## config.mk

```make
export PLATFORM = asap7
export DESIGN_NAME = fft_mem_sequencer
export DESIGN_NICKNAME = d
export VERILOG_FILES = /design/src/rtl/fft_mem_sequencer_pkg.sv /design/src/rtl/fft_addr_gen.sv /design/src/rtl/fft_mem_sequencer.sv
export SDC_FILE = /design/constraint.sdc
export NUM_CORES = 1
export LEC_CHECK = 0
export ABC_AREA = 0
export BUFFER_PORTS_ARGS = -buffer_cell BUFx2_ASAP7_75t_R
export CAP_MARGIN = 10
export CORE_MARGIN = 1.5
export CORE_UTILIZATION = 55
export CORNER = WC
export DETAILED_ROUTE_END_ITERATION = 8
export GPL_ROUTABILITY_DRIVEN = 0
export GPL_TIMING_DRIVEN = 0
export PLACE_DENSITY = 0.85
export SLEW_MARGIN = 0
export SYNTH_ARGS = -nofsm -noshare
export SYNTH_HDL_FRONTEND = slang
export SYNTH_SLANG_ARGS = --single-unit
```

## constraint.sdc

```tcl
# times in ps, capacitances in fF
create_clock -name clk -period 1080 [get_ports clk]
set_clock_uncertainty 10 [all_clocks]
set_input_delay 54 -clock clk [delete_from_list [all_inputs] [get_ports clk]]
set_output_delay 54 -clock clk [all_outputs]
set_load 1 [all_outputs]
```

## src/rtl/fft_mem_sequencer_pkg.sv

```systemverilog
// fft_mem_sequencer_pkg: shared sample type, FSM state encoding and default transform size
package fft_mem_sequencer_pkg;
  localparam int DW = 16;
  typedef logic [2*DW-1:0] complex_t;
  localparam int A_LEN_DEF = 5;
  localparam int N = 2**A_LEN_DEF;
  localparam int HALF = N/2;
  typedef enum logic [3:0] {
    st_idle, st_read, st_wait, st_wr_a, st_wr_b, st_done,
    st_br_chk, st_br_rd, st_br_wa, st_br_wb
  } state_t;
endpackage

```

## src/rtl/fft_addr_gen.sv

```systemverilog
// fft_addr_gen: maps stage s and butterfly k to the in-place operand pair and twiddle index
module fft_addr_gen #(
  parameter int A_LEN = 5,
  parameter int SW = $clog2(A_LEN)
) (
  input  logic [SW-1:0]    s,
  input  logic [A_LEN-2:0] k,
  output logic [A_LEN-1:0] a,
  output logic [A_LEN-1:0] b,
  output logic [A_LEN-2:0] tw
);
  logic [A_LEN-1:0] kx, span, lo;
  assign kx = {1'b0, k};
  assign span = A_LEN'(1) << s;
  assign lo = kx & (span - A_LEN'(1));
  assign a = (((kx >> s) << s) << 1) | lo;
  assign b = a | span;
  assign tw = (A_LEN-1)'(lo << (SW'(A_LEN - 1) - s));
endmodule

```

## src/rtl/fft_mem_sequencer.sv

```systemverilog
// fft_mem_sequencer: in-place radix-2 DIT FFT memory sequencer; FFT_SEQ_BITREV_EN adds a bit-reversal pre-pass
module fft_mem_sequencer
  import fft_mem_sequencer_pkg::*;
#(
  parameter int A_LEN = A_LEN_DEF,
  parameter int DEPTH = 2**A_LEN
) (
  input  logic             clk,
  input  logic             rst,
  input  logic             start,
  output logic [A_LEN-1:0] raddr1,
  output logic [A_LEN-1:0] raddr2,
  input  complex_t         rdata1,
  input  complex_t         rdata2,
  output complex_t         op_a,
  output complex_t         op_b,
  output logic [A_LEN-2:0] tw_idx,
  output logic             op_valid,
  input  complex_t         res_a,
  input  complex_t         res_b,
  input  logic             res_valid,
  output logic [A_LEN-1:0] waddr,
  output complex_t         wdata,
  output logic             wr_en,
  output logic             busy,
  output logic             done
);
  localparam int SW = $clog2(A_LEN);
  if (DEPTH != 2**A_LEN || A_LEN < 2) begin : g_bad_cfg
    $error("fft_mem_sequencer: DEPTH must equal 2**A_LEN and A_LEN must be >= 2");
  end
  state_t state, nxt;
  logic [SW-1:0] s;
  logic [A_LEN-2:0] k, tw;
  logic [A_LEN-1:0] a, b, i, ri;
  complex_t ra, rb;
  logic last_k, last_s, bf_ph, br_ph;
  fft_addr_gen #(.A_LEN(A_LEN), .SW(SW)) u_ag (.s(s), .k(k), .a(a), .b(b), .tw(tw));
  assign last_k = &k;
  assign last_s = s == SW'(A_LEN - 1);
  assign bf_ph = state inside {st_read, st_wait, st_wr_a, st_wr_b};
  assign br_ph = state inside {st_br_rd, st_br_wa, st_br_wb};
`ifdef FFT_SEQ_BITREV_EN
  logic swap, last_i;
  for (genvar g = 0; g < A_LEN; g++) begin : g_rev
    assign ri[g] = i[A_LEN-1-g];
  end
  assign swap = i < ri;
  assign last_i = &i;
  // swap index advances on every skipped index and after each completed swap
  always_ff @(posedge clk)
    if (rst) i <= '0;
    else if ((state == st_br_chk && !swap) || state == st_br_wb) i <= i + A_LEN'(1);
`else
  assign i = '0;
  assign ri = '0;
`endif
  // state, stage/butterfly counters, operand and result registers
  always_ff @(posedge clk) begin
    if (rst) begin
      state <= st_idle;
      s <= '0;
      k <= '0;
      op_a <= '0;
      op_b <= '0;
      op_valid <= 1'b0;
      ra <= '0;
      rb <= '0;
    end else begin
      state <= nxt;
      op_valid <= state == st_read;
      if (state == st_read) begin
        op_a <= rdata1;
        op_b <= rdata2;
      end
      if (state == st_wait && res_valid) begin
        ra <= res_a;
        rb <= res_b;
      end
`ifdef FFT_SEQ_BITREV_EN
      if (state == st_br_rd) begin
        ra <= rdata1;
        rb <= rdata2;
      end
`endif
      if (state == st_wr_b) begin
        k <= k + (A_LEN-1)'(1);
        if (last_k) s <= last_s ? '0 : s + SW'(1);
      end
    end
  end
  // next state: optional swap pass, then READ/WAIT/WR_A/WR_B per butterfly until the last stage
  always_comb begin
    nxt = state;
    case (state)
`ifdef FFT_SEQ_BITREV_EN
      st_idle:   nxt = start ? st_br_chk : st_idle;
      st_br_chk: nxt = swap ? st_br_rd : (last_i ? st_read : st_br_chk);
      st_br_rd:  nxt = st_br_wa;
      st_br_wa:  nxt = st_br_wb;
      st_br_wb:  nxt = last_i ? st_read : st_br_chk;
`else
      st_idle:   nxt = start ? st_read : st_idle;
`endif
      st_read:   nxt = st_wait;
      st_wait:   nxt = res_valid ? st_wr_a : st_wait;
      st_wr_a:   nxt = st_wr_b;
      st_wr_b:   nxt = (last_k && last_s) ? st_done : st_read;
      default:   nxt = st_idle;
    endcase
  end
  assign raddr1 = bf_ph ? a : br_ph ? i : '0;
  assign raddr2 = bf_ph ? b : br_ph ? ri : '0;
  assign tw_idx = bf_ph ? tw : '0;
  assign wr_en = state inside {st_wr_a, st_wr_b, st_br_wa, st_br_wb};
  assign waddr = state == st_wr_a ? a : state == st_wr_b ? b :
                 state == st_br_wa ? i : state == st_br_wb ? ri : '0;
  assign wdata = state inside {st_wr_a, st_br_wb} ? ra : state inside {st_wr_b, st_br_wa} ? rb : '0;
  assign busy = !(state inside {st_idle, st_done});
  assign done = state == st_done;
endmodule

```

## asap7_excerpts/config.mk

```make
# Excerpt of asap7/config.mk
# A value set with ?= is a default, which the design's own settings replace.
export DONT_USE_CELLS          = *x1p*_ASAP7* *xp*_ASAP7*
export DONT_USE_CELLS          += SDF* ICG*
export PLACE_DENSITY ?= 0.60
export MIN_ROUTING_LAYER       ?= M2
export MIN_CLK_ROUTING_LAYER   ?= M4
export MAX_ROUTING_LAYER       ?= M7
```

## asap7_excerpts/tech.lef

```lef
# Excerpt of asap7/lef/asap7_tech_1x_201209.lef
LAYER M1
  TYPE ROUTING ;
  DIRECTION VERTICAL ;
  PITCH 0.036 ;
  WIDTH 0.018 ;
END M1
LAYER M2
  TYPE ROUTING ;
  DIRECTION HORIZONTAL ;
  WIDTH 0.018 ;
  PITCH 0.045 0.036 ;
END M2
LAYER M3
  TYPE ROUTING ;
  DIRECTION VERTICAL ;
  PITCH 0.036 ;
  WIDTH 0.018 ;
END M3
LAYER M4
  TYPE ROUTING ;
  DIRECTION HORIZONTAL ;
  PITCH 0.048 ;
  WIDTH 0.024 ;
END M4
LAYER M5
  TYPE ROUTING ;
  DIRECTION VERTICAL ;
  PITCH 0.048 ;
  WIDTH 0.024 ;
END M5
LAYER M6
  TYPE ROUTING ;
  DIRECTION HORIZONTAL ;
  PITCH 0.064 ;
  WIDTH 0.032 ;
END M6
LAYER M7
  TYPE ROUTING ;
  DIRECTION VERTICAL ;
  PITCH 0.064 ;
  WIDTH 0.032 ;
  TYPE ROUTING ;
  DIRECTION VERTICAL ;
END M7
# Excerpt of asap7/lef/asap7sc7p5t_28_R_1x_220121a.lef
SITE asap7sc7p5t
  CLASS CORE ;
  SIZE 0.054 BY 0.270 ;
END asap7sc7p5t
```

## asap7_excerpts/setRC.tcl

```tcl
# Excerpt of asap7/setRC.tcl
# kohm/um and fF/um, for estimates until the routed wires are extracted.
set_layer_rc -layer M2 -resistance 4.62311E-02 -capacitance 1.84542E-01
set_layer_rc -layer M3 -resistance 3.63251E-02 -capacitance 1.53955E-01
set_layer_rc -layer M4 -resistance 2.03083E-02 -capacitance 1.89434E-01
set_layer_rc -layer M5 -resistance 1.93005E-02 -capacitance 1.71593E-01
set_layer_rc -layer M6 -resistance 1.18619E-02 -capacitance 1.76146E-01
set_layer_rc -layer M7 -resistance 1.25311E-02 -capacitance 1.47030E-01
set_wire_rc -signal -resistance 3.23151E-02 -capacitance 1.73323E-01
set_wire_rc -clock -resistance 5.13971E-02 -capacitance 1.44549E-01
```

## asap7_excerpts/cells.lib

```liberty
/* Excerpt of the cell library that the flow read, with its values unchanged. Cells: for some kinds
   of gate, the type with the most instances after synthesis of run 1. Some cells of the worst setup
   path after synthesis of run 1 are included. Some of that path's arcs have their delay table, in
   full. All files have the units and conditions of the first. Other cells, attributes and tables
   are omitted. */
/* asap7/lib/NLDM/asap7sc7p5t_INVBUF_RVT_SS_nldm_220122.lib.gz */
library (asap7sc7p5t_INVBUF_RVT_SS_nldm_211120) {
  delay_model : table_lookup;
  capacitive_load_unit (1,ff);
  leakage_power_unit : "1pW";
  time_unit : "1ps";
  voltage_unit : "1V";
  input_threshold_pct_fall : 50;
  input_threshold_pct_rise : 50;
  nom_temperature : 100;
  nom_voltage : 0.63;
  output_threshold_pct_fall : 50;
  output_threshold_pct_rise : 50;
  slew_lower_threshold_pct_fall : 10;
  slew_lower_threshold_pct_rise : 10;
  slew_upper_threshold_pct_fall : 90;
  slew_upper_threshold_pct_rise : 90;
  operating_conditions (PVT_0P63V_100C) {
    process : 1;
    temperature : 100;
    voltage : 0.63;
  }
  lu_table_template (delay_template_7x7_x1) {
    variable_1 : input_net_transition;
    variable_2 : total_output_net_capacitance;
  }
  cell (BUFx2_ASAP7_75t_R) {
    area : 0.0729;
    leakage_power () {
      value : 1885.9;
    }
    pin (Y) {
      direction : output;
      function : "A";
      timing () {
        related_pin : "A";
        timing_sense : positive_unate;
        timing_type : combinational;
        cell_fall (delay_template_7x7_x1) {
          index_1 ("5, 10, 20, 40, 80, 160, 320");
          index_2 ("1.44, 2.88, 5.76, 11.52, 23.04, 46.08, 92.16");
          values ( \
            "27.6902, 32.3373, 40.2369, 54.6986, 82.7959, 138.678, 250.223", \
            "29.3422, 33.9744, 41.8852, 56.3616, 84.4575, 140.361, 251.908", \
            "32.9584, 37.607, 45.5072, 60.0092, 88.1342, 144.035, 255.588", \
            "39.9892, 44.6455, 52.5143, 66.8659, 94.9252, 150.788, 262.339", \
            "51.0861, 56.051, 64.2226, 78.8034, 106.827, 162.144, 273.686", \
            "65.5947, 71.0918, 79.6918, 94.6481, 122.853, 178.479, 288.892", \
            "84.2326, 90.3932, 99.7744, 115.247, 143.56, 199.475, 310.949" \
          );
        }
      }
    }
    pin (A) {
      direction : input;
      capacitance : 0.5065;
    }
  }
  cell (INVx1_ASAP7_75t_R) {
    area : 0.04374;
    leakage_power () {
      value : 707.158;
    }
    pin (Y) {
      direction : output;
      function : "!A";
    }
    pin (A) {
      direction : input;
      capacitance : 0.578766;
    }
  }
}
/* asap7/lib/NLDM/asap7sc7p5t_OA_RVT_SS_nldm_211120.lib.gz */
library (asap7sc7p5t_OA_RVT_SS_nldm_211120) {
  cell (OA211x2_ASAP7_75t_R) {
    area : 0.11664;
    leakage_power () {
      value : 2244.72;
    }
    pin (Y) {
      direction : output;
      function : "(A1 * B * C) + (A2 * B * C)";
    }
    pin (A1) {
      direction : input;
      capacitance : 0.452518;
    }
    pin (A2) {
      direction : input;
      capacitance : 0.481403;
    }
    pin (B) {
      direction : input;
      capacitance : 0.364942;
    }
    pin (C) {
      direction : input;
      capacitance : 0.375156;
    }
  }
}
/* asap7/lib/NLDM/asap7sc7p5t_SEQ_RVT_SS_nldm_220123.lib */
library (asap7sc7p5t_SEQ_RVT_SS_nldm_220123) {
  cell (DFFHQNx1_ASAP7_75t_R) {
    area : 0.2916;
    leakage_power () {
      value : 3148.24;
    }
    pin (QN) {
      direction : output;
      function : "IQN";
    }
    pin (CLK) {
      direction : input;
      capacitance : 0.446638;
    }
    pin (D) {
      direction : input;
      capacitance : 0.524726;
    }
    ff (IQN,IQNN) {
      clocked_on : "CLK";
      next_state : "!D";
    }
  }
}
/* asap7/lib/NLDM/asap7sc7p5t_SIMPLE_RVT_SS_nldm_211120.lib.gz */
library (asap7sc7p5t_SIMPLE_RVT_SS_nldm_211120) {
  lu_table_template (delay_template_7x7_x1) {
    variable_1 : input_net_transition;
    variable_2 : total_output_net_capacitance;
  }
  cell (NAND2x1_ASAP7_75t_R) {
    area : 0.08748;
    leakage_power () {
      value : 1019.9;
    }
    pin (Y) {
      direction : output;
      function : "(!A) + (!B)";
    }
    pin (A) {
      direction : input;
      capacitance : 0.924899;
    }
    pin (B) {
      direction : input;
      capacitance : 0.924444;
    }
  }
  cell (NAND2x2_ASAP7_75t_R) {
    area : 0.1458;
    pin (Y) {
      direction : output;
      function : "(!A) + (!B)";
      timing () {
        related_pin : "A";
        timing_sense : negative_unate;
        timing_type : combinational;
        cell_rise (delay_template_7x7_x1) {
          index_1 ("5, 10, 20, 40, 80, 160, 320");
          index_2 ("1.44, 2.88, 5.76, 11.52, 23.04, 46.08, 92.16");
          values ( \
            "14.9788, 19.7408, 29.1277, 47.7103, 84.7072, 158.603, 306.278", \
            "16.5753, 21.4107, 30.8339, 49.3791, 86.3602, 160.253, 307.951", \
            "20.1572, 24.9434, 34.3372, 53.0471, 89.985, 163.855, 311.448", \
            "26.9107, 32.4294, 42.0363, 60.6491, 97.5008, 171.612, 319.225", \
            "36.1558, 43.7543, 56.1302, 75.4847, 112.696, 186.399, 333.479", \
            "49.1824, 59.5327, 76.3554, 102.763, 143.117, 216.346, 364.073", \
            "67.3829, 81.1114, 104.489, 140.432, 195.75, 278.498, 424.51" \
          );
        }
      }
    }
    pin (A) {
      direction : input;
      capacitance : 1.79122;
    }
    pin (B) {
      direction : input;
      capacitance : 1.91095;
    }
  }
  cell (OR2x4_ASAP7_75t_R) {
    area : 0.11664;
    pin (Y) {
      direction : output;
      function : "(A) + (B)";
      timing () {
        related_pin : "B";
        timing_sense : positive_unate;
        timing_type : combinational;
        cell_rise (delay_template_7x7_x1) {
          index_1 ("5, 10, 20, 40, 80, 160, 320");
          index_2 ("2.88, 5.76, 11.52, 23.04, 46.08, 92.16, 184.32");
          values ( \
            "34.2323, 40.255, 50.6073, 69.7599, 107.093, 181.281, 329.394", \
            "36.1697, 42.1244, 52.5806, 71.6616, 109.074, 183.24, 331.216", \
            "39.5938, 45.6156, 55.9423, 75.099, 112.444, 186.638, 334.719", \
            "47.26, 53.2376, 63.578, 82.7339, 120.088, 194.299, 342.386", \
            "60.6348, 66.8551, 77.0726, 96.193, 133.456, 207.742, 355.689", \
            "79.6723, 86.199, 96.859, 116.149, 153.387, 227.403, 375.457", \
            "106.501, 113.692, 125.261, 144.497, 181.327, 256.279, 403.889" \
          );
        }
      }
    }
    pin (A) {
      direction : input;
      capacitance : 0.47096;
    }
    pin (B) {
      direction : input;
      capacitance : 0.486329;
    }
  }
}
```

* The excerpt's cells in the synthesized netlist of run 1
** Cells by type
- DFFHQNx1 :: number 139, area 40.532 um^2
- NAND2x1 :: number 137, area 11.985 um^2
- OA211x2 :: number 133, area 15.513 um^2
- BUFx2 :: number 96, area 6.998 um^2
- INVx1 :: number 79, area 3.455 um^2
- NAND2x2 :: number 2, area 0.292 um^2
- OR2x4 :: number 1, area 0.117 um^2
- types not in the excerpt (23) :: number 203, area 27.206 um^2
- total :: number 790, area 106.099 um^2

* Worst setup path after synthesis of run 1, arc by arc
Ideal clock, no wire load.
** Launch
- Path kind :: flip-flop to output port
- Clock arrival at the launching flip-flop :: 0.0 ps
** Arcs
- DFFHQNx1 :: timing arc CLK -> QN, edges rise -> fall, input slew 0.0 ps, load 5.31 fF, cell delay 104.6 ps, arrival at the output 104.6 ps
- NAND2x2 :: timing arc A -> Y, edges fall -> rise, input slew 77.5 ps, load 6.99 fF, cell delay 59.4 ps, arrival at the output 164.0 ps
- OR2x4 :: timing arc B -> Y, edges rise -> rise, input slew 72.3 ps, load 1.12 fF, cell delay 54.3 ps, arrival at the output 218.2 ps
- BUFx6f :: timing arc A -> Y, edges rise -> rise, input slew 17.3 ps, load 7.68 fF, cell delay 31.1 ps, arrival at the output 249.3 ps
- NAND2x2 :: timing arc B -> Y, edges rise -> fall, input slew 24.4 ps, load 2.23 fF, cell delay 16.9 ps, arrival at the output 266.2 ps
- OA211x2 :: timing arc C -> Y, edges fall -> fall, input slew 21.8 ps, load 0.51 fF, cell delay 56.8 ps, arrival at the output 323.1 ps
- BUFx2 :: timing arc A -> Y, edges fall -> fall, input slew 19.7 ps, load 1.00 fF, cell delay 31.4 ps, arrival at the output 354.5 ps
** End of the path
- Arrival :: 354.5 ps
- Data required time :: 1016.0 ps
- Path slack :: 661.5 ps

==> results of run 1 <==
## how the worst max path moves through the flow
stage	start	end	slack (ps)	cells after the start
CTS	state[0]	wdata[28]	474	6
detailed placement	state[0]	wdata[28]	607	6
global route	state[0]	wdata[9]	451	6
global placement	state[0]	wdata[28]	607	6
floorplan	state[0]	waddr[3]	661	6
finish	state[0]	wdata[9]	473	6
## per-stage QoR
| step | hold WS (ps) | instance area (sq um) |
|---|---|---|
| after floorplan | 35.32 | 106.1 |
| after global placement | 77.22 | 127.2 |
| after detailed placement | 77.89 | 127.2 |
| after CTS | 17.37 | 143.0 |
| after global routing | 13.73 | 143.0 |
| final | 20.76 | 143.0 |
## flip-flops by register name (all words and copies together), names as in the netlist
register  flops
op_b         32
k             4
op_a         32
rb           32
state         3
ra           32
op_valid      1
s             3
## cell families (layout without fill, tap and decap cells)
kind of cell | count (synthesis) | count (layout) | share of synthesized area
buf+inv | 270 | 684 | 0.2368
compound gates | 194 | 194 | 0.2204
simple gates | 182 | 182 | 0.1532
flops | 139 | 139 | 0.3820
xor+xnor | 5 | 5 | 0.007558
## tightest hold or removal path, stage by stage
cell	delay (ps)
BUFx2	23
BUFx2	26
OA211x2	47
BUFx6f	26
## synth_stat cells, drive strengths merged
| library cell | instances |
|---|---|
| AOI21 | 6 |
| XNOR2 | 4 |
| OR2 | 1 |
| NOR2 | 10 |
| OA211 | 133 |
| AOI221 | 1 |
| OAI21 | 2 |
| INV | 80 |
| AO22 | 1 |
| OR4 | 4 |
| OR3 | 8 |
| DFFHQN | 139 |
| AND2 | 7 |
| XOR2 | 1 |
| OA21 | 7 |
| NAND2 | 139 |
| OAI22 | 33 |
| AO32 | 2 |
| NOR3 | 1 |
| AO21 | 8 |
| BUF | 190 |
| AO221 | 1 |
| AND3 | 11 |
| OR5 | 1 |
## routing by layer
metal	wire (um)	track usage	vias to the layer above
M5	162	0.04004	0
M6	0	0	0
M3	1258	0.2247	641
M4	349	0.04741	153
M7	0	0	-
M2	965	0.2465	4371
M1	-	-	3313
## repair_timing
| action | in CTS | in global routing |
|---|---|---|
| setup endpoints to repair | 0 | 0 |
| hold buffers | 132 | 0 |
| resized for setup | 0 | 0 |
| endpoints found under the hold margin | 132 | 0 |
## power by group
part           switching (W)  internal [W]  leakage, nW
clock network      0.0000507     0.0000825          121
logic              0.0000341     0.0000532         1850
registers         0.00000840      0.000139          366
## cell type report
cell class / count / area, sq um
clock buffer: 24 / 5.190
clock inverter: 8 / 0.9769
fill: 844 / 43.59
inverter: 80 / 3.601
timing repair buffer: 382 / 27.85
buffer: 190 / 21.52
multi-input combinational: 381 / 40.44
tap: 100 / 2.916
sequential: 139 / 40.53
==> impl_metrics.env, run 1 <==
export IMPL_status="completed"
export IMPL_initial_utilization=0.5685
export IMPL_vdd_ir_drop_worst_uv=1214
export IMPL_ys_seq_area_frac=0.3820
export IMPL_grt_usage=0.1143
export IMPL_drive_gt1_frac=0.6329
export IMPL_max_cap_violations=0
export IMPL_syn_avg_cell_area_sq_um=0.1343
export IMPL_io_pins=251
export IMPL_crit_arrival_ps=543
export IMPL_area_growth_pct=34.81
export IMPL_synth_top_area_cell="DFFHQNx1"
export IMPL_coreArea_sq_um=186.6
export IMPL_dp_final_hpwl_um=1916
export IMPL_grt_pass1_vias=8055
export IMPL_first_pass_iters=4
export IMPL_synth_top_area_share=0.3820
export IMPL_cp_required_ps=1016
export IMPL_utilization=0.7664
export IMPL_cts_sinks=139
export IMPL_final_max_slew_viol_count=0
export IMPL_ys_warn_count=1
export IMPL_postRouteAntennaNets=0
export IMPL_cts_tree="done"
export IMPL_tightest_slew_ps=114.6
export IMPL_syn_cell_area_sq_um=106.1
export IMPL_layout_worst_path_cycle_share=0.5623
export IMPL_r2r_start="state[0]"
export IMPL_drc=0
export IMPL_final_cell_mix="BUFx2 (479), DFFHQNx1 (139), NAND2x1 (137)"
export IMPL_synth_net_count=922
export IMPL_rsz0062_at_grt="false"
export IMPL_n_antenna_cell=0
export IMPL_slew_headroom=0.6418
export IMPL_die_y_um=16.89
export IMPL_cts_buffer_depth=2
export IMPL_path_buf_inv=3
export IMPL_synth_cell_types=30
export IMPL_wirelength_um=2736
export IMPL_rr_worst_depth=7
export IMPL_grt_overflow_total=0
export IMPL_final_hold_viol_count=0
export IMPL_cts_setup_buffers=0
export IMPL_crit_path_end_kind="output pin"
export IMPL_cp_max_fo=10
export IMPL_grt_pass1_wl_um=4157
export IMPL_rows=50
export IMPL_power_density_mw_per_mm2=2586
export IMPL_hold_depth=4
export IMPL_grt_max_degree=17
export IMPL_finalPower_w=0.0003699
export IMPL_worstSetupPathType="flip-flop to output pin"
export IMPL_fin_cells=1304
export IMPL_slowest_delay_ps=117
export IMPL_hold_path_class="primary input to flip-flop"
export IMPL_layout_commonest_cell="BUFx2"
export IMPL_hold_end="ra[14]"
export IMPL_vias=8478
export IMPL_synthCells=790
export IMPL_clkLatencyLatePin_ps=122
export IMPL_r2r_end="rb[23]"
export IMPL_holdCritStartpoint="res_a[14]"
export IMPL_leakage_nw=2337
export IMPL_min_period_ps=607.3
export IMPL_fin_tns_setup_ps=0
export IMPL_max_freq_mhz=1647
export IMPL_slowest_stage="DFFHQNx1"
export IMPL_critPathTopFamily="buffers and inverters"
export IMPL_finalSetupViolCount=0
export IMPL_synth_seq_cells=139
export IMPL_place_ws_ps=606.8
export IMPL_drt_iter0_markers=161
export IMPL_htreeDepth=4
export IMPL_die_w_um=16.89
export IMPL_path_clk_slew_ps=24
export IMPL_dp_cells=1140
export IMPL_timing_critical_path_mode_cell="BUFx2"
export IMPL_drt_vias_per_instance=6.502
export IMPL_ys_top_cells_by_area="DFFHQNx1 (38%), OA211x2 (15%), NAND2x1 (11%)"
export IMPL_die_area_sq_um=285.2
export IMPL_nets=1323
export IMPL_worst_slack_ps=472.7
export IMPL_cts_made_buffers=17
export IMPL_post_drt_wl_per_cell_um=2.098
export IMPL_cts_root_buf="BUFx4"
export IMPL_path_cells="NAND2x2 > OR2x4 > BUFx6f > BUFx2 > OAI22x1 > BUFx2"
export IMPL_r2r_slack_ps=640
export IMPL_start_kind="flip-flop"
export IMPL_io_buffers=250
No activity file was read; power rests on OpenSTA's default activity.
==> inputs of run 2 (changes only) <==
- CORE_UTILIZATION: 55 -> 48
- PLACE_DENSITY: 0.85 -> 0.79
- clock period: 1080 -> 490 ps (I/O delays scaled with it)
==> impl_metrics.env, run 2 (same netlist as run 1, synthesis figures left out) <==
export IMPL_status="completed"
export IMPL_grt_pass1_wl_um=4439
export IMPL_cts_sinks=139
export IMPL_cts_root_buf="BUFx4"
export IMPL_worstSetupPathType="flip-flop to output pin"
export IMPL_hold_end="rb[13]"
export IMPL_wirelength_m2_um=1030
export IMPL_nets=1469
export IMPL_io_buffers=250
export IMPL_hold_path_class="primary input to flip-flop"
export IMPL_path_clk_slew_ps=25
export IMPL_layout_commonest_cell="BUFx2"
export IMPL_dp_final_hpwl_um=1909
export IMPL_final_cell_mix="BUFx2 (601), DFFHQNx1 (139), NAND2x1 (137)"
export IMPL_rsz0062_at_grt="true"
export IMPL_cp_max_fo=10
export IMPL_final_hold_viol_count=0
export IMPL_io_pins=251
export IMPL_cts_made_buffers=17
export IMPL_vdd_ir_drop_worst_uv=2391
export IMPL_wl_m3_um=1368
export IMPL_cts_tree="done"
export IMPL_crit_path_end_kind="output pin"
export IMPL_final_fill_count=976
export IMPL_coreArea_sq_um=216.5
export IMPL_wirelength_um=2918
export IMPL_grt_max_degree=17
export IMPL_cts_buffer_depth=2
export IMPL_r2r_start="state[0]"
export IMPL_r2r_end="rb[19]"
export IMPL_crit_arrival_ps=451
export IMPL_final_max_slew_viol_count=0
export IMPL_area_growth_pct=45.10
export IMPL_drive_gt1_frac=0.6726
export IMPL_max_cap_violations=0
export IMPL_r2r_slack_ps=30
export IMPL_initial_utilization=0.4900
export IMPL_min_period_ps=485.4
export IMPL_power_density_mw_per_mm2=5121
export IMPL_tightest_slew_ps=117.7
export IMPL_die_y_um=17.87
export IMPL_post_drt_wl_per_cell_um=2.001
export IMPL_finalSetupViolCount=0
export IMPL_route_top_layer_used="M5"
export IMPL_rr_worst_depth=8
export IMPL_max_freq_mhz=2060
export IMPL_hold_depth=5
export IMPL_grt_pass1_vias=8601
export IMPL_die_w_um=17.87
export IMPL_cp_required_ps=456
export IMPL_dr_wl_m4_um=387
export IMPL_slew_headroom=0.6323
export IMPL_drt_iter0_markers=156
export IMPL_rows=54
export IMPL_drt_vias_per_instance=6.307
export IMPL_postRouteAntennaNets=0
export IMPL_drc=0
export IMPL_htreeDepth=4
export IMPL_leakage_nw=2488
export IMPL_first_pass_iters=4
export IMPL_grt_overflow_total=0
export IMPL_finalPower_w=0.0007883
export IMPL_layout_worst_path_cycle_share=0.9907
export IMPL_holdCritStartpoint="res_b[13]"
export IMPL_grt_usage=0.1070
export IMPL_clkLatencyLatePin_ps=124
export IMPL_fin_tns_setup_ps=0
export IMPL_utilization=0.7110
export IMPL_n_antenna_cell=0
export IMPL_die_area_sq_um=319.2
export IMPL_vias=9195
export IMPL_start_kind="flip-flop"
-- run 2: routing by layer --
layer / GRT usage / vias up
M7: 0 / -
M6: 0 / 0
M5: 0.03426 / 0
M4: 0.04550 / 138
M3: 0.2069 / 692
M2: 0.2376 / 4760
M1: - / 3605
-- run 2: final cells by class --
class	count	area (sq um)	share of cell area
inverter	80	3.601	0.02339
timing repair buffer	531	38.96	0.2531
tap	108	3.149	0.02046
buffer	187	21.71	0.1410
clock inverter	14	1.983	0.01288
clock buffer	18	3.572	0.02320
sequential	139	40.53	0.2633
multi-input combinational	381	40.44	0.2627
-- run 2: worst max-delay path by stage --
stage | startpoint | to | slack [ps] | cells past startpoint
2_1_floorplan | state[0] | rb[0] | 80 | 7
3_3_place_gp | state[0] | wdata[16] | 47 | 6
3_5_place_dp | state[0] | waddr[3] | 47 | 7
4_1_cts | state[2] | waddr[1] | -6 | 8
5_1_grt | state[2] | wdata[2] | -12 | 5
6_report | state[2] | wdata[16] | 5 | 5
-- run 2: stage by stage --
stage	hold slack (ps)	cells	area (sq um)	setup slack (ps)
after floorplan	5.822	790	106.1	80.14
after global placement	49.66	1148	127.5	47.45
after detailed placement	49.62	1148	127.5	46.78
after CTS	-34.56	1431	151.6	-5.649
after global routing	7.871	1458	154.0	-12.06
final	15.29	1458	154.0	4.580
-- run 2: critical path: stages (launching register included) --
cell and delay [ps]:
DFFHQNx1 82, BUFx12 48, OR2x4 70, BUFx3 57, OAI22x1 30, BUFx2 36
-- run 2: repair_timing --
action                     in CTS  in global routing
setup buffers                  15                  3
setup endpoints to repair      48                 42
pin swaps                       7                  6
hold endpoints to repair      133                 12
resized for setup              23                 15
hold buffers                  239                 24
-- run 2: where the power goes --
group	total, W	switching [W]	internal (W)
Combinational	0.000214	0.0000811	0.000131
Clock	0.000250	0.000117	0.000133
Sequential	0.000324	0.0000183	0.000306
==> inputs of run 3 (changes only) <==
- ABC_AREA: 0 -> 1
- PLACE_DENSITY: 0.79 -> 0.78
- SKIP_LAST_GASP: unset -> 1
- SYNTH_HIERARCHICAL: unset -> 1
- SYNTH_MINIMUM_KEEP_SIZE: unset -> 0
==> impl_metrics.env, run 3 <==
export IMPL_status="complete, but fails checks"
export IMPL_violations="negative setup slack"
export IMPL_hold_depth=4
export IMPL_drive_gt1_frac=0.5708
export IMPL_crit_arrival_ps=494
export IMPL_nets=1800
export IMPL_slew_headroom=0.6411
export IMPL_r2r_slack_ps=50
export IMPL_yosys_most_used_dff="DFFHQNx1"
export IMPL_r2r_end="op_a[28]"
export IMPL_timing_critical_path_mode_cell="INVx2"
export IMPL_dr_wl_m4_um=473
export IMPL_rsz0062_at_grt="true"
export IMPL_coreArea_sq_um=223.7
export IMPL_grt_usage=0.1189
export IMPL_area_growth_pct=62.70
export IMPL_wirelength_um=3843
export IMPL_first_pass_iters=4
export IMPL_layout_worst_path_cycle_share=1.079
export IMPL_final_cell_mix="BUFx2 (802), INVx1 (159), AOI21x1 (151)"
export IMPL_leakage_nw=2626
export IMPL_synth_cell_types=34
export IMPL_rows=55
export IMPL_vdd_ir_drop_worst_uv=2952
export IMPL_intPower_w=0.0005372
export IMPL_final_fill_count=821
export IMPL_synth_seq_cells=139
export IMPL_power_density_mw_per_mm2=4291
export IMPL_dp_final_hpwl_um=2024
export IMPL_cp_max_fo=6
export IMPL_grt_pass1_vias=9518
export IMPL_net_switching_power_w=0.0002229
export IMPL_n_antenna_cell=0
export IMPL_max_freq_mhz=1892
export IMPL_cts_root_buf="BUFx4"
export IMPL_path_cells="INVx2 > BUFx6f > NAND2x2 > INVx2 > OA21x2 > AO21x2 > OR2x6 > AO22x2 > BUFx3"
export IMPL_finalSetupViolCount=11
export IMPL_synthCells=850
export IMPL_path_buf_inv=4
export IMPL_design_area_sq_um=177.7
export IMPL_worstSetupPathType="flip-flop to output pin"
export IMPL_min_period_ps=528.5
export IMPL_cts_buffer_depth=2
export IMPL_clkLatencyLatePin_ps=123
export IMPL_whs_ps=5.804
export IMPL_layout_commonest_cell="BUFx2"
export IMPL_hold_path_class="primary input to flip-flop"
export IMPL_crit_path_end_kind="output pin"
export IMPL_ys_async_sr_fraction=0
export IMPL_ys_top_cells_by_area="DFFHQNx1 (37%), AOI21x1 (16%), OAI21x1 (15%)"
export IMPL_die_area_sq_um=327.1
export IMPL_drt_iter0_markers=142
export IMPL_power_share_sequential=0.399
export IMPL_initial_utilization=0.4883
export IMPL_fin_tns_setup_ps=-269.4
export IMPL_p_sw_frac=0.2922
export IMPL_rr_worst_depth=10
export IMPL_synth_top_area_share=0.3710
export IMPL_grt_overflow_total=0
export IMPL_grt_max_degree=17
export IMPL_endpoint="waddr[2]"
export IMPL_cp_num_cells=9
export IMPL_die_y_um=18.09
export IMPL_yosysMostFrequentCell="INVx1"
export IMPL_cts_sinks=139
export IMPL_start_kind="flip-flop"
export IMPL_cts_made_buffers=17
export IMPL_die_w_um=18.09
export IMPL_max_cap_violations=0
export IMPL_fin_cells=1790
export IMPL_wirelength_m2_um=1183
export IMPL_cp_startpoint="s[1]"
export IMPL_cts_tree="done"
export IMPL_ys_warn_count=33
export IMPL_wl_m3_um=2006
export IMPL_ys_seq_area_frac=0.3710
export IMPL_syn_avg_cell_area_sq_um=0.1285
export IMPL_cp_required_ps=456
export IMPL_yosys_top_cells_count="INVx1 (168), AOI21x1 (151), DFFHQNx1 (139)"
export IMPL_tightest_slew_ps=114.8
export IMPL_slowest_stage="DFFHQNx1"
export IMPL_htreeDepth=4
export IMPL_path_clk_slew_ps=23
export IMPL_dpl_cell_area_sq_um=130.6
export IMPL_syn_cell_area_sq_um=109.2
export IMPL_io_buffers=249
export IMPL_drc=0
export IMPL_r2r_start="state[1]"
export IMPL_vias=11400
export IMPL_worst_slack_ps=-38.52
export IMPL_postRouteAntennaNets=0
export IMPL_synth_top_area_cell="DFFHQNx1"
export IMPL_post_drt_wl_per_cell_um=2.147
export IMPL_drt_vias_per_instance=6.370
export IMPL_grt_pass1_wl_um=4960
export IMPL_slowest_delay_ps=89
export IMPL_final_hold_viol_count=0
export IMPL_synth_net_count=982
export IMPL_io_pins=251
export IMPL_p_comb_frac=0.256
export IMPL_dp_cells=1209
export IMPL_critPathTopFamily="compound AO/OA/AOI/OAI gates"
export IMPL_final_max_slew_viol_count=0
export IMPL_p_clk_frac=0.345
## run 3: cell count changes after synthesis, sizes merged, moves of 5 or more
cell,before,now
OAI21,2,136
NAND3,0,5
AOI21,6,151
BUF,190,66
AND3,11,6
OAI22,33,2
INV,80,174
NAND2,139,87
OR3,8,1
OA211,133,0
NOR2,10,19
AO22,1,37
## run 3: cell type report
cell class                      instances  area [sq um]  share of cell area
Tap cell                              110         3.208             0.01805
Clock inverter                         11         1.239            0.006972
Sequential cell                       139         40.53              0.2280
Inverter                              174         7.946             0.04471
Buffer                                 66         8.690             0.04889
Multi-Input combinational cell        471         53.26              0.2996
Timing Repair Buffer                  799         58.79              0.3307
Clock buffer                           20         4.082             0.02297
## run 3: how the worst min path moves through the flow
stage	slack, ps	from	end
global route	4	rdata2[23]	op_b[23]
detailed placement	53	rdata2[2]	op_b[2]
floorplan	24	rdata1[22]	op_a[22]
global placement	52	rdata2[4]	op_b[4]
CTS	-77	res_a[12]	ra[12]
finish	6	rst	s[2]
## run 3: layer usage
layer / up-vias / global-route usage / share of wire
M7: - / 0 / 0
M6: 0 / 0 / 0
M5: 0 / 0.04120 / 0.047
M4: 183 / 0.04705 / 0.12
M3: 922 / 0.2454 / 0.52
M2: 5948 / 0.2462 / 0.31
M1: 4349 / - / -
## run 3: metrics by stage
stage	worst slack [ps]	util	power (W)
4_1_cts	-34.84	0.7036	0.0007238
2_1_floorplan	77.35	-	0.0003951
3_3_place_gp	25.15	0.5838	0.0004368
5_1_grt	-54.03	0.7945	0.0007782
6_report	-38.52	0.7945	0.0007627
3_5_place_dp	27.44	0.5838	0.0004380
## run 3: tightest hold or removal path, cell delays in order
cell and delay [ps]:
BUFx2 20, BUFx3 36, BUFx2 57, AOI21x1 21
## run 3: power groups by stage
| stage | clock network [W] | logic (W) | registers [W] |
|---|---|---|---|
| 2_1_floorplan | 0 | 0.0000842 | 0.000311 |
| 3_3_place_gp | 0 | 0.000125 | 0.000312 |
| 3_5_place_dp | 0 | 0.000126 | 0.000312 |
| 4_1_cts | 0.000261 | 0.000160 | 0.000303 |
| 5_1_grt | 0.000272 | 0.000201 | 0.000305 |
| 6_report | 0.000263 | 0.000195 | 0.000304 |
## run 3: what timing repair did
item | CTS | global route
pin swaps | 13 | 12
setup endpoints to repair | 51 | 52
resized for setup | 40 | 16
hold buffers | 256 | 260
gates cloned | 0 | 1
endpoints found under the hold margin | 136 | 70
setup buffers | 25 | 8
## run 3: cells by family (layout without fill, tap and decap cells)
group | after synthesis | after routing | synth area share
buffers and inverters | 240 | 1070 | 0.1444
and+or+nand+nor | 130 | 130 | 0.1140
DFF | 139 | 139 | 0.3710
AOI/OAI and AO/OA | 339 | 339 | 0.3677
xor gates and xnor gates | 2 | 2 | 0.002936
